[config.mk]
export PLATFORM = asap7
export DESIGN_NAME = temp_ascii_formatter
export DESIGN_NICKNAME = d
export VERILOG_FILES = /design/src/rtl/temp_ascii_formatter.sv
export SDC_FILE = /design/constraint.sdc
export NUM_CORES = 1
export LEC_CHECK = 0
export ABC_AREA = 1
export BUFFER_PORTS_ARGS = -buffer_cell BUFx2_ASAP7_75t_R
export CAP_MARGIN = 10
export CORE_ASPECT_RATIO = 0.9
export CORE_MARGIN = 1
export CORE_UTILIZATION = 45
export CORNER = BC
export DETAILED_ROUTE_END_ITERATION = 6
export PLACE_DENSITY = 0.62
export SYNTH_ARGS = -nofsm -noshare
export SYNTH_HDL_FRONTEND = slang
export SYNTH_SLANG_ARGS = --single-unit
[constraint.sdc]
# times in ps, capacitances in fF
create_clock -name clk -period 780 [get_ports clk]
set_input_delay 39 -clock clk [delete_from_list [all_inputs] [get_ports clk]]
set_output_delay 39 -clock clk [all_outputs]
set_load 2 [all_outputs]
[src/rtl/temp_ascii_formatter.sv]
// Converts one captured temperature byte to decimal ASCII with repeated subtraction,
// then streams "Temp = <value><EOL>" to a UART transmitter over valid/ready.
module temp_ascii_formatter #(
  parameter bit SIGNED_IN = 1'b1,
  parameter bit EOL_CRLF  = 1'b1
) (
  input  logic       clk,
  input  logic       rst,
  input  logic       temp_valid,
  input  logic [7:0] temp_data,
  output logic       temp_ready,
  output logic [7:0] tx_data,
  output logic       tx_valid,
  input  logic       tx_ready,
  output logic       busy,
  output logic       msg_done
);

  typedef enum logic [1:0] {
    IDLE   = 2'd0,
    CONV_H = 2'd1,
    CONV_T = 2'd2,
    SEND   = 2'd3
  } state_t;

  state_t     state_r;
  state_t     state_s;

  logic       neg_r;
  logic [7:0] rem_r;
  logic [1:0] hund_r;
  logic [3:0] tens_r;
  logic [3:0] ones_r;
  logic [3:0] idx_r;

  logic       neg_s;
  logic [7:0] mag_s;
  logic       xfer_s;
  logic [3:0] len_s;
  logic       last_s;

  logic [7:0] tx_data_s;
  logic       tx_valid_s;
  logic       msg_done_s;
  logic       busy_s;
  logic       temp_ready_s;

  function automatic logic [7:0] ascii_digit(input logic [3:0] d);
    return 8'h30 + {4'h0, d};
  endfunction

  // Prefix(7) + ones(1) + LF(1), plus optional sign, hundreds, tens and CR.
  function automatic logic [3:0] msg_length(input logic       neg,
                                            input logic [1:0] h,
                                            input logic [3:0] t);
    logic h_nz;
    logic t_nz;
    logic [3:0] len;
    h_nz = (h != 2'd0);
    t_nz = h_nz | (t != 4'd0);
    len  = 4'd9 + {3'd0, neg} + {3'd0, h_nz} + {3'd0, t_nz} + (EOL_CRLF ? 4'd1 : 4'd0);
    return len;
  endfunction

  function automatic logic [7:0] msg_byte(input logic [3:0] idx,
                                          input logic       neg,
                                          input logic [1:0] h,
                                          input logic [3:0] t,
                                          input logic [3:0] o);
    logic       h_nz;
    logic       t_nz;
    logic [3:0] k;
    logic [7:0] b;
    h_nz = (h != 2'd0);
    t_nz = h_nz | (t != 4'd0);
    k    = 4'd0;
    b    = 8'h00;
    case (idx)
      4'd0:    b = 8'h54;
      4'd1:    b = 8'h65;
      4'd2:    b = 8'h6D;
      4'd3:    b = 8'h70;
      4'd4:    b = 8'h20;
      4'd5:    b = 8'h3D;
      4'd6:    b = 8'h20;
      default: begin
        // Walk the optional fields, consuming one slot for each one present.
        k = idx - 4'd7;
        if (neg && (k == 4'd0)) begin
          b = 8'h2D;
        end else begin
          k = k - {3'd0, neg};
          if (h_nz && (k == 4'd0)) begin
            b = ascii_digit({2'b00, h});
          end else begin
            k = k - {3'd0, h_nz};
            if (t_nz && (k == 4'd0)) begin
              b = ascii_digit(t);
            end else begin
              k = k - {3'd0, t_nz};
              if (k == 4'd0) begin
                b = ascii_digit(o);
              end else if (k == 4'd1) begin
                b = EOL_CRLF ? 8'h0D : 8'h0A;
              end else begin
                b = 8'h0A;
              end
            end
          end
        end
      end
    endcase
    return b;
  endfunction

  // Capture-side magnitude and handshake decode.
  always_comb begin
    neg_s  = SIGNED_IN & temp_data[7];
    mag_s  = neg_s ? (~temp_data + 8'd1) : temp_data;
    xfer_s = tx_valid & tx_ready;
    len_s  = msg_length(neg_r, hund_r, tens_r);
    last_s = (idx_r == (len_s - 4'd1));
  end

  // State register.
  always_ff @(posedge clk or posedge rst) begin
    if (rst) begin
      state_r <= IDLE;
    end else begin
      state_r <= state_s;
    end
  end

  // Next-state logic.
  always_comb begin
    state_s = state_r;
    case (state_r)
      IDLE: begin
        if (temp_valid) begin
          state_s = CONV_H;
        end else begin
          state_s = IDLE;
        end
      end
      CONV_H: begin
        if (rem_r >= 8'd100) begin
          state_s = CONV_H;
        end else begin
          state_s = CONV_T;
        end
      end
      CONV_T: begin
        if (rem_r >= 8'd10) begin
          state_s = CONV_T;
        end else begin
          state_s = SEND;
        end
      end
      SEND: begin
        if (xfer_s && last_s) begin
          state_s = IDLE;
        end else begin
          state_s = SEND;
        end
      end
      default: state_s = IDLE;
    endcase
  end

  // Next values of the registered outputs; the first byte is loaded as SEND is entered.
  always_comb begin
    tx_data_s    = 8'h00;
    tx_valid_s   = 1'b0;
    msg_done_s   = 1'b0;
    busy_s       = (state_s != IDLE);
    temp_ready_s = (state_s == IDLE);
    case (state_r)
      IDLE: begin
        tx_data_s  = 8'h00;
        tx_valid_s = 1'b0;
      end
      CONV_H: begin
        tx_data_s  = 8'h00;
        tx_valid_s = 1'b0;
      end
      CONV_T: begin
        if (rem_r < 8'd10) begin
          tx_data_s  = msg_byte(4'd0, neg_r, hund_r, tens_r, rem_r[3:0]);
          tx_valid_s = 1'b1;
        end else begin
          tx_data_s  = 8'h00;
          tx_valid_s = 1'b0;
        end
      end
      SEND: begin
        if (xfer_s) begin
          if (last_s) begin
            tx_data_s  = 8'h00;
            tx_valid_s = 1'b0;
            msg_done_s = 1'b1;
          end else begin
            tx_data_s  = msg_byte(idx_r + 4'd1, neg_r, hund_r, tens_r, ones_r);
            tx_valid_s = 1'b1;
          end
        end else begin
          tx_data_s  = tx_data;
          tx_valid_s = tx_valid;
        end
      end
      default: begin
        tx_data_s  = 8'h00;
        tx_valid_s = 1'b0;
      end
    endcase
  end

  // Output registers.
  always_ff @(posedge clk or posedge rst) begin
    if (rst) begin
      tx_data    <= 8'h00;
      tx_valid   <= 1'b0;
      msg_done   <= 1'b0;
      busy       <= 1'b0;
      temp_ready <= 1'b1;
    end else begin
      tx_data    <= tx_data_s;
      tx_valid   <= tx_valid_s;
      msg_done   <= msg_done_s;
      busy       <= busy_s;
      temp_ready <= temp_ready_s;
    end
  end

  // Capture, sequential subtractor and byte index.
  always_ff @(posedge clk or posedge rst) begin
    if (rst) begin
      neg_r  <= 1'b0;
      rem_r  <= 8'd0;
      hund_r <= 2'd0;
      tens_r <= 4'd0;
      ones_r <= 4'd0;
      idx_r  <= 4'd0;
    end else begin
      case (state_r)
        IDLE: begin
          if (temp_valid) begin
            neg_r  <= neg_s;
            rem_r  <= mag_s;
            hund_r <= 2'd0;
            tens_r <= 4'd0;
            idx_r  <= 4'd0;
          end
        end
        CONV_H: begin
          if (rem_r >= 8'd100) begin
            rem_r  <= rem_r - 8'd100;
            hund_r <= hund_r + 2'd1;
          end
        end
        CONV_T: begin
          if (rem_r >= 8'd10) begin
            rem_r  <= rem_r - 8'd10;
            tens_r <= tens_r + 4'd1;
          end else begin
            ones_r <= rem_r[3:0];
            idx_r  <= 4'd0;
          end
        end
        SEND: begin
          if (xfer_s && !last_s) begin
            idx_r <= idx_r + 4'd1;
          end
        end
        default: begin
          idx_r <= 4'd0;
        end
      endcase
    end
  end

endmodule

==> metrics.csv, run 1 <==
metric,value,unit
finalCritPeriodShare,0.3942,
post_synthesis_mean_instance_area,0.1252,um^2
drive_above_1_share,0.2537,
syn_inst,347,
hpwlAfterDp,623.6,um
critical_path_required,807,ps
synthAdderAreaFrac,0.004700,
worst_path_largest_cell_delay,76,ps
slew_violations,0,
synth-main-ff-cell,DFFASRHQNx1_ASAP7_75t_R,
std_cell_rows,34,
io_buffer_count,22,
routed_via_density,6.146,
synthXorXnorAreaFrac,0.05975,
nets,418,
report.final.hold_viol_count,0,
main_combinational_cell_family_by_area_after_synthesis,simple AND/OR/NAND/NOR gates,
drt_iter0_drc,48,
r2r_cells,12,
wl_per_cell,1.650,um
maxCapViolCount,0,
async_flop_share,1.000,
grt_first_pass_wirelength,1298,um
dp_cells,466,
cts.sink_count,36,
synth-seq-area-share,0.3142,
detailroute.wirelength.m3,383,um
detail_route.wirelength.m2,335,um
pwr_dens,2057,nW/um^2
design_area,48.62,um^2
clock_tree.htree_level_count,2,
synth-compound-area-share,0.2051,
ctsRootBufferMaster,BUFx2_ASAP7_75t_R,
drt_drc_violations_left,0,
post_dp_cell_area,47.87,um^2
clockBufferDepth,2,
path_max_fanout,10,
number_of_warnings_reported_in_the_yosys_synthesis_log,1,
core_region_area,94.68,um^2
worstHoldPathCells,2,
grt_usage,0.07259,
count_of_buffer_and_inverter_cells_on_the_critical_path,1,
via_count_of_the_first_global_routing_pass,2739,
endpoint_kind,flip-flop,
critical_path.slowest_cell,DFFASRHQNx1_ASAP7_75t_R,
boundaryPins,24,
status,"finished, final reports clean",
tritoncts,built,
initial_core_util,0.4587,
timing.critical_path.from_type,flip-flop,
crit_path_cell_trace,NAND2x1 -> XOR2x2 -> NAND3x2 -> NOR2x1 -> FAx1 -> INVx1 -> OAI21x1 -> NOR2x2 -> NAND2x2 -> NOR2x1 -> OAI21x1 -> NAND2x1,
final_cell_count_no_fill,474,
globalRouteOverflowTotal,0,
cts_buffers,5,
timing.clock.skew,4.267,ps
routed-wl-m4,51,um
setup.reg_to_reg.worst_slack,472,ps
critical_path_arrival,335,ps
cts_resized,0,
post-cts-setup-buffer-count,0,
total_area_of_sequential_cells,13.65,um^2
holdCritPathClass,in -> reg,
timing.final.setup_violations,0,
mostFrequentLayoutCell,INVx1_ASAP7_75t_R,
max_slew.worst_pin.slew,99.05,ps
final_antenna_net_count,0,
grt_max_degree,37,
drt-pass1-iter-count,2,
worst_ir_drop_vdd,0.7420,mV
clock_latency,40,ps
multiInputGateArea,26.05,um^2
yosys.cell_types.count,43,
path_delay_family,simple AND/OR/NAND/NOR gates,
detail_route.wirelength,782,um
worst_slew_margin_rel,0.6905,
fill_cells,535,
clk_transition_reported_paths,28,ps
fp.dieW,12.36,um
summed_instance_area_of_the_synthesized_netlist,43.43,um^2
area_growth,11.95,%
chipHeight,11.32,um
power_leakage,0.02919,uW
routabilityCongestion,0.5275,
synth_simple_gate_area_share,0.3303,
die_area,139.9,um^2
diodes,0,
setup_repair_after_global_routing_missed_its_margin,false,
synth.ff_latch_count,36,
timing.final.crit_period,307.5,ps
mostFrequentLayoutCells,"INVx1_ASAP7_75t_R (54), NAND2x1_ASAP7_75t_R (51), DFFASRHQNx1_ASAP7_75t_R (36), TIEHIx1_ASAP7_75t_R (36), NOR2x1_ASAP7_75t_R (33)",
critical_path_class,reg -> reg,
critical_path_depth,12,
postCtsHoldBufs,0,
timing.setup.tns,0,ps
fmax,3252,MHz
num_vias,2913,
-- registers in the layout, indices dropped and copies added (netlist names) --
register	cells
ones_r	4
tx_valid	1
temp_ready	1
hund_r	2
rem_r	8
state_r	2
msg_done	1
neg_r	1
tx_data	7
tens_r	4
busy	1
idx_r	4
-- synthesized netlist by cell type, types with 6 or more instances --
master	number	area, um^2
AND2x2_ASAP7_75t_R	11	0.9623
AND3x1_ASAP7_75t_R	12	1.050
AO21x1_ASAP7_75t_R	19	1.662
AOI21x1_ASAP7_75t_R	12	1.400
DFFASRHQNx1_ASAP7_75t_R	36	13.65
INVx1_ASAP7_75t_R	54	2.362
INVx2_ASAP7_75t_R	6	0.3499
NAND2x1_ASAP7_75t_R	51	4.461
NAND2x2_ASAP7_75t_R	10	1.458
NOR2x1_ASAP7_75t_R	33	2.887
OA21x2_ASAP7_75t_R	16	1.633
OAI21x1_ASAP7_75t_R	25	2.916
XOR2x2_ASAP7_75t_R	11	1.764
-- cell families after synthesis --
logic type,count (synthesis)
adders and majority gates,1
and+or+nand+nor,141
other,2
xor gates and xnor gates,16
AOI/OAI and AO/OA,82
buffers and inverters,69
DFF,36
-- through the flow --
stage | utilization | power (uW) | hold slack [ps] | setup slack (ps)
final | 0.5136 | 100.0 | 15.96 | 472.5
after global routing | 0.5136 | 103.6 | 14.79 | 458.5
after CTS | 0.5136 | 101.4 | 15.49 | 470.1
after detailed placement | 0.5055 | 56.33 | 41.11 | 475.5
after global placement | 0.5055 | 56.26 | 40.93 | 480.5
after floorplan | - | 53.94 | 38.28 | 503.4
-- final cells by class --
type,instances,area share
Multi-Input combinational cell,240,0.5358
Sequential cell,36,0.2807
Inverter,62,0.05907
Tap cell,68,0.04078
Timing Repair Buffer,23,0.03478
Tie cell,37,0.03328
Clock buffer,6,0.01229
Clock inverter,2,0.003298
-- power by group --
part	switching [uW]	internal (uW)	leakage, uW
Sequential	0	45.0	0.00398
Combinational	6.02	3.81	0.0247
Clock	26.2	18.9	0.000560
Total	32.3	67.7	0.0292
-- routing by layer --
metal	GRT usage	vias to the layer above	part of all wire
M1	-	1175	-
M2	0.1764	1619	0.43
M3	0.1477	104	0.49
M4	0.01789	15	0.065
M5	0.01003	0	0.014
M6	0	0	0
M7	0	-	0
-- worst reg2reg max path, stage by stage (launching register included) --
cell and delay [ps]:
DFFASRHQNx1_ASAP7_75t_R 76, NAND2x1_ASAP7_75t_R 29, XOR2x2_ASAP7_75t_R 32, NAND3x2_ASAP7_75t_R 22, NOR2x1_ASAP7_75t_R 15, FAx1_ASAP7_75t_R 42
INVx1_ASAP7_75t_R 12, OAI21x1_ASAP7_75t_R 12, NOR2x2_ASAP7_75t_R 13, NAND2x2_ASAP7_75t_R 14, NOR2x1_ASAP7_75t_R 12, OAI21x1_ASAP7_75t_R 8
NAND2x1_ASAP7_75t_R 10
-- worst paths after layout --
check / from / end
max in group asynchronous: rst / temp_ready
setup / recovery: idx_r[0] / tx_data[2]
hold / removal: temp_data[0] / rem_r[0]
hold reg to reg: tx_data[6] / tx_data[6]
min in group asynchronous: rst / idx_r[0]
setup reg to reg: idx_r[0] / tx_data[2]
Note: power is estimated with default switching activity, not from simulation.
==> run 2: changes to the inputs <==
==> constraint.sdc (replaced) <==
# times in ps, capacitances in fF
create_clock -name clk -period 308 [get_ports clk]
set_input_delay 15.4 -clock clk [delete_from_list [all_inputs] [get_ports clk]]
set_output_delay 15.4 -clock clk [all_outputs]
set_load 2 [all_outputs]
==> metrics.csv, run 2 (synthesized netlist as in run 1, its figures left out) <==
metric,value,unit
clock_latency,41,ps
fill_cells,543,
final_cell_count_no_fill,484,
maxCapViolCount,0,
num_vias,2918,
via_count_of_the_first_global_routing_pass,2806,
path_max_fanout,7,
drt-pass1-iter-count,3,
drt_drc_violations_left,0,
drt_iter0_drc,28,
final_antenna_net_count,0,
cts_resized,0,
place_worst_setup_slack,17.41,ps
finalCritPeriodShare,0.9554,
report.final.hold_viol_count,0,
critPathLaunch,idx_r[0],
post-cts-setup-buffer-count,0,
r2r_cells,12,
detail_route.wirelength.m2,328,um
largest_register,rem_r,
crit-reg2reg-launch,idx_r[0],
power_leakage,0.03015,uW
status,"finished, final reports clean",
routed_via_density,6.029,
mostFrequentLayoutCell,INVx1_ASAP7_75t_R,
endpoint_kind,flip-flop,
core_region_area,94.68,um^2
cts_buffers,5,
detail_route.wirelength,759,um
io_buffer_count,22,
worst_slew_margin_rel,0.7188,
die_area,139.9,um^2
total_area_of_sequential_cells,13.65,um^2
std_cell_rows,34,
timing.final.setup_violations,0,
pwr_dens,5138,nW/um^2
design_area,49.43,um^2
grt_usage,0.07147,
hpwlAfterDp,624.3,um
mostFrequentLayoutCells,"INVx1_ASAP7_75t_R (54), NAND2x1_ASAP7_75t_R (51), DFFASRHQNx1_ASAP7_75t_R (36), TIEHIx1_ASAP7_75t_R (36), NOR2x1_ASAP7_75t_R (33)",
grt_max_degree,24,
setup_repair_after_global_routing_missed_its_margin,false,
drive_above_1_share,0.2716,
timing.final.crit_period,294.3,ps
routabilityCongestion,0.5213,
clk_transition_reported_paths,29,ps
worst_ir_drop_vdd,1.353,mV
chipHeight,11.32,um
ctsRootBufferMaster,BUFx2_ASAP7_75t_R,
dr.max_layer_used,M5,
timing.setup.tns,0,ps
area_growth,13.80,%
report.power.total,253.9,uW
fp.dieW,12.36,um
timing.clock.skew,5.148,ps
tritoncts,built,
setup_slack_of_the_critical_path_after_layout,13.73,ps
nets,428,
multiInputGateArea,26.05,um^2
largest_reg_flops,8,
boundaryPins,24,
globalRouteOverflowTotal,0,
slew_violations,0,
initial_core_util,0.4587,
fmax,3398,MHz
cts.sink_count,36,
max_slew.worst_pin.slew,89.98,ps
critical_path_arrival,322,ps
clockBufferDepth,2,
post_dp_cell_area,48.30,um^2
grt_first_pass_wirelength,1281,um
timing.critical_path.from_type,flip-flop,
largest_regs,"rem_r x8, tx_data x7",
wl_per_cell,1.568,um
routed-wl-m4,45,um
critical_path_class,reg -> reg,
detailroute.wirelength.m3,371,um
holdCritPathClass,in -> async,
critical_path_required,336,ps
clock_tree.htree_level_count,2,
diodes,0,
dp_cells,471,
-- run 2: final cells by class --
class / count / area share
multi-input cells: 240 / 0.5271
flip-flops and latches: 36 / 0.2761
inverters: 62 / 0.05811
repair buffers: 33 / 0.05044
well taps: 68 / 0.04012
tie cells: 37 / 0.03274
clock buffers: 6 / 0.01209
clock inverters: 2 / 0.003245
-- run 2: timing repair --
action,4_1_cts,5_1_grt
hold buffers,5,0
hold endpoints to repair,15,0
setup endpoints to repair,0,0
-- run 2: worst paths after layout --
| path | to | slack (ps) |
|---|---|---|
| setup / recovery | tx_data[0] | 14 |
| hold / removal | rem_r[7] | 2 |
| setup reg to reg | tx_data[0] | 14 |
| hold reg to reg | tx_data[6] | 40 |
| max in group asynchronous | tens_r[3] | 237 |
| min in group clk | rem_r[0] | 5 |
-- run 2: worst max-delay path: stages, from the launching register on --
cell and delay (ps):
DFFASRHQNx1_ASAP7_75t_R 67, NAND2x1_ASAP7_75t_R 24, XOR2x2_ASAP7_75t_R 30, NAND3x2_ASAP7_75t_R 21
NOR2x1_ASAP7_75t_R 15, FAx1_ASAP7_75t_R 41, INVx1_ASAP7_75t_R 12, OAI21x1_ASAP7_75t_R 12
NOR2x2_ASAP7_75t_R 13, NAND2x2_ASAP7_75t_R 14, NOR2x1_ASAP7_75t_R 12, OAI21x1_ASAP7_75t_R 8
NAND2x1_ASAP7_75t_R 9
-- run 2: metrics by stage --
stage	hold slack, ps	utilization
after floorplan	18.32	-
after global placement	36.78	0.5102
after detailed placement	37.54	0.5102
after CTS	2.401	0.5220
after global routing	2.534	0.5220
final	1.686	0.5220
-- run 2: where the power goes --
part | internal (uW) | switching (uW)
Sequential | 114 | 0
Clock | 48.0 | 66.3
Combinational | 10.5 | 15.3
Total | 172 | 81.6
-- run 2: per-layer routing --
metal / track usage / vias to the layer above
M7: 0 / -
M6: 0 / 0
M5: 0.01337 / 0
M4: 0.01962 / 19
M3: 0.1448 / 83
M2: 0.1696 / 1622
M1: - / 1194
==> run 3: changes to the inputs <==
--- a/config.mk
+++ b/config.mk
@@ -8,12 +8,14 @@
 export ABC_AREA = 1
 export BUFFER_PORTS_ARGS = -buffer_cell BUFx2_ASAP7_75t_R
 export CAP_MARGIN = 10
+export CELL_PAD_IN_SITES_DETAIL_PLACEMENT = 1
+export CELL_PAD_IN_SITES_GLOBAL_PLACEMENT = 2
 export CORE_ASPECT_RATIO = 0.9
 export CORE_MARGIN = 1
-export CORE_UTILIZATION = 45
+export CORE_UTILIZATION = 40
 export CORNER = BC
 export DETAILED_ROUTE_END_ITERATION = 6
-export PLACE_DENSITY = 0.62
+export PLACE_DENSITY = 0.8
 export SYNTH_ARGS = -nofsm -noshare
 export SYNTH_HDL_FRONTEND = slang
 export SYNTH_SLANG_ARGS = --single-unit
==> constraint.sdc (replaced) <==
# times in ps, capacitances in fF
create_clock -name clk -period 310 [get_ports clk]
set_input_delay 15.5 -clock clk [delete_from_list [all_inputs] [get_ports clk]]
set_output_delay 15.5 -clock clk [all_outputs]
set_load 2 [all_outputs]
==> metrics.csv, run 3 (synthesized netlist as in run 1, its figures left out) <==
metric,value,unit
worst_path_largest_cell_delay,61,ps
report.final.hold_viol_count,0,
fmax,3458,MHz
power_spent_charging_and_discharging_nets,83.38,uW
diodes,0,
max_slew.worst_pin.slew,92.18,ps
fp.dieW,12.98,um
finalCoreUtilization,0.4708,
largest_regs,"rem_r x8, tx_data x7",
fill_cells,739,
timing.clock.skew,2.511,ps
wl_per_cell,1.777,um
hold-worst-slack,1.607,ps
path_max_fanout,6,
chipHeight,11.89,um
largest_register,rem_r,
cts_resized,0,
cts_buffers,5,
mostFrequentLayoutCells,"INVx1_ASAP7_75t_R (54), NAND2x1_ASAP7_75t_R (51), DFFASRHQNx1_ASAP7_75t_R (36), TIEHIx1_ASAP7_75t_R (36), NOR2x1_ASAP7_75t_R (33)",
timing.setup.tns,0,ps
clockBufferDepth,2,
nets,428,
clock_latency,43,ps
critical_path.slowest_cell,DFFASRHQNx1_ASAP7_75t_R,
ctsRootBufferMaster,BUFx4_ASAP7_75t_R,
routed_via_density,6.223,
grt_util_m4,0.01724,
crit_path_cell_trace,BUFx3 -> AOI21x1 -> XOR2x2 -> NOR2x1 -> FAx1 -> INVx1 -> OAI21x1 -> NOR2x2 -> NAND2x2 -> NOR2x1 -> OAI21x1 -> NAND2x1,
path_delay_family,simple AND/OR/NAND/NOR gates,
status,"finished, final reports clean",
power_leakage,0.03057,uW
detail_route.wirelength,867,um
finalCritPeriodShare,0.9329,
post_dp_cell_area,48.48,um^2
drt_iter0_drc,51,
design_area,49.92,um^2
mostFrequentLayoutCell,INVx1_ASAP7_75t_R,
initial_core_util,0.4097,
maxCapViolCount,0,
cts.sink_count,36,
boundaryPins,24,
top_usage_layer,M2,
hpwlAfterDp,709.7,um
final_antenna_net_count,0,
largest_reg_flops,8,
drive_above_1_share,0.2716,
grt_first_pass_wirelength,1420,um
critical_path_required,340,ps
slew_violations,0,
clock_tree.htree_level_count,2,
area_growth,14.94,%
io_buffer_count,22,
report.power.total,292.2,uW
endpoint_kind,flip-flop,
worst_slew_margin_rel,0.7119,
worst_ir_drop_vdd,2.733,mV
switching_share,0.2854,
globalRouteOverflowTotal,0,
p_seq_frac,0.388,
routabilityCongestion,0.5473,
clkPwrFrac,0.522,
setup_repair_after_global_routing_missed_its_margin,false,
grt_util_m3,0.1490,
die_area,154.3,um^2
pwr_dens,5853,nW/um^2
tritoncts,built,
via_count_of_the_first_global_routing_pass,2940,
grt_usage,0.07306,
grt_max_degree,24,
num_vias,3037,
timing.final.setup_violations,0,
core_region_area,106.0,um^2
p_int,208.8,uW
drt_drc_violations_left,0,
comb_power_share,0.090,
critical_path_arrival,319,ps
use_m2,0.1759,
std_cell_rows,36,
timing.critical_path.from_type,flip-flop,
holdCritPathClass,in -> async,
drt-pass1-iter-count,4,
timing.final.crit_period,289.2,ps
critical_path_class,reg -> reg,
count_of_buffer_and_inverter_cells_on_the_critical_path,2,
clk_transition_reported_paths,19,ps
[run 3: changes by cell type in the layout (fill, tap and decap cells not counted), sizes merged]
cell  previous run  this run
INV             64        63
BUF             39        40
[run 3: stage by stage]
step,cells,setup WS [ps]
3_3_place_gp,475,26.83
3_5_place_dp,475,22.89
4_1_cts,488,20.26
5_1_grt,488,9.981
2_1_floorplan,382,33.39
6_report,488,20.81
[run 3: power groups by stage]
stage	Combinational, uW	Sequential [uW]	Clock [uW]
2_1_floorplan	18.5	117	0
5_1_grt	28.1	113	160
6_report	26.3	113	153
3_3_place_gp	25.1	117	0
4_1_cts	26.4	113	154
3_5_place_dp	25.2	117	0
[run 3: worst reg2reg max path, stage delays in order, from the launching register on]
cell and delay, ps:
DFFASRHQNx1_ASAP7_75t_R 61, BUFx3_ASAP7_75t_R 26, AOI21x1_ASAP7_75t_R 10, XOR2x2_ASAP7_75t_R 38, NOR2x1_ASAP7_75t_R 18, FAx1_ASAP7_75t_R 42
INVx1_ASAP7_75t_R 12, OAI21x1_ASAP7_75t_R 13, NOR2x2_ASAP7_75t_R 14, NAND2x2_ASAP7_75t_R 14, NOR2x1_ASAP7_75t_R 12, OAI21x1_ASAP7_75t_R 9
NAND2x1_ASAP7_75t_R 9
[run 3: final cells by class]
class | count | area (um^2) | share of cell area
clock buffers | 7 | 0.9769 | 0.01957
tie cells | 37 | 1.618 | 0.03242
multi-input cells | 240 | 26.05 | 0.5219
repair buffers | 33 | 2.552 | 0.05111
flip-flops and latches | 36 | 13.65 | 0.2734
inverters | 62 | 2.872 | 0.05754
clock inverters | 1 | 0.1021 | 0.002044
well taps | 72 | 2.100 | 0.04206
[run 3: path summary, 6_finish.rpt]
check	start	end	slack (ps)	depth (start not counted)
min in group clk	temp_data[0]	rem_r[0]	3	3
worst min register to register	tx_data[6]	tx_data[6]	42	1
worst max register to register	idx_r[0]	tx_data[2]	21	12
max in group asynchronous	rst	temp_ready	233	4
worst max-delay path	idx_r[0]	tx_data[2]	21	12
worst min-delay path	rst	tx_data[3]	2	3
[run 3: layer usage]
layer	part of all wire	vias up	wire (um)
M5	0.015	0	13
M6	0	0	0
M4	0.057	15	49
M3	0.49	117	427
M7	0	-	0
M2	0.43	1713	376
M1	-	1192	-
[run 3: what timing repair did]
| item | CTS | global route |
|---|---|---|
| hold buffers | 5 | 0 |
| setup buffers | 0 | 0 |
| endpoints found under the hold margin | 16 | 0 |
| endpoints found under the setup margin | 0 | 0 |
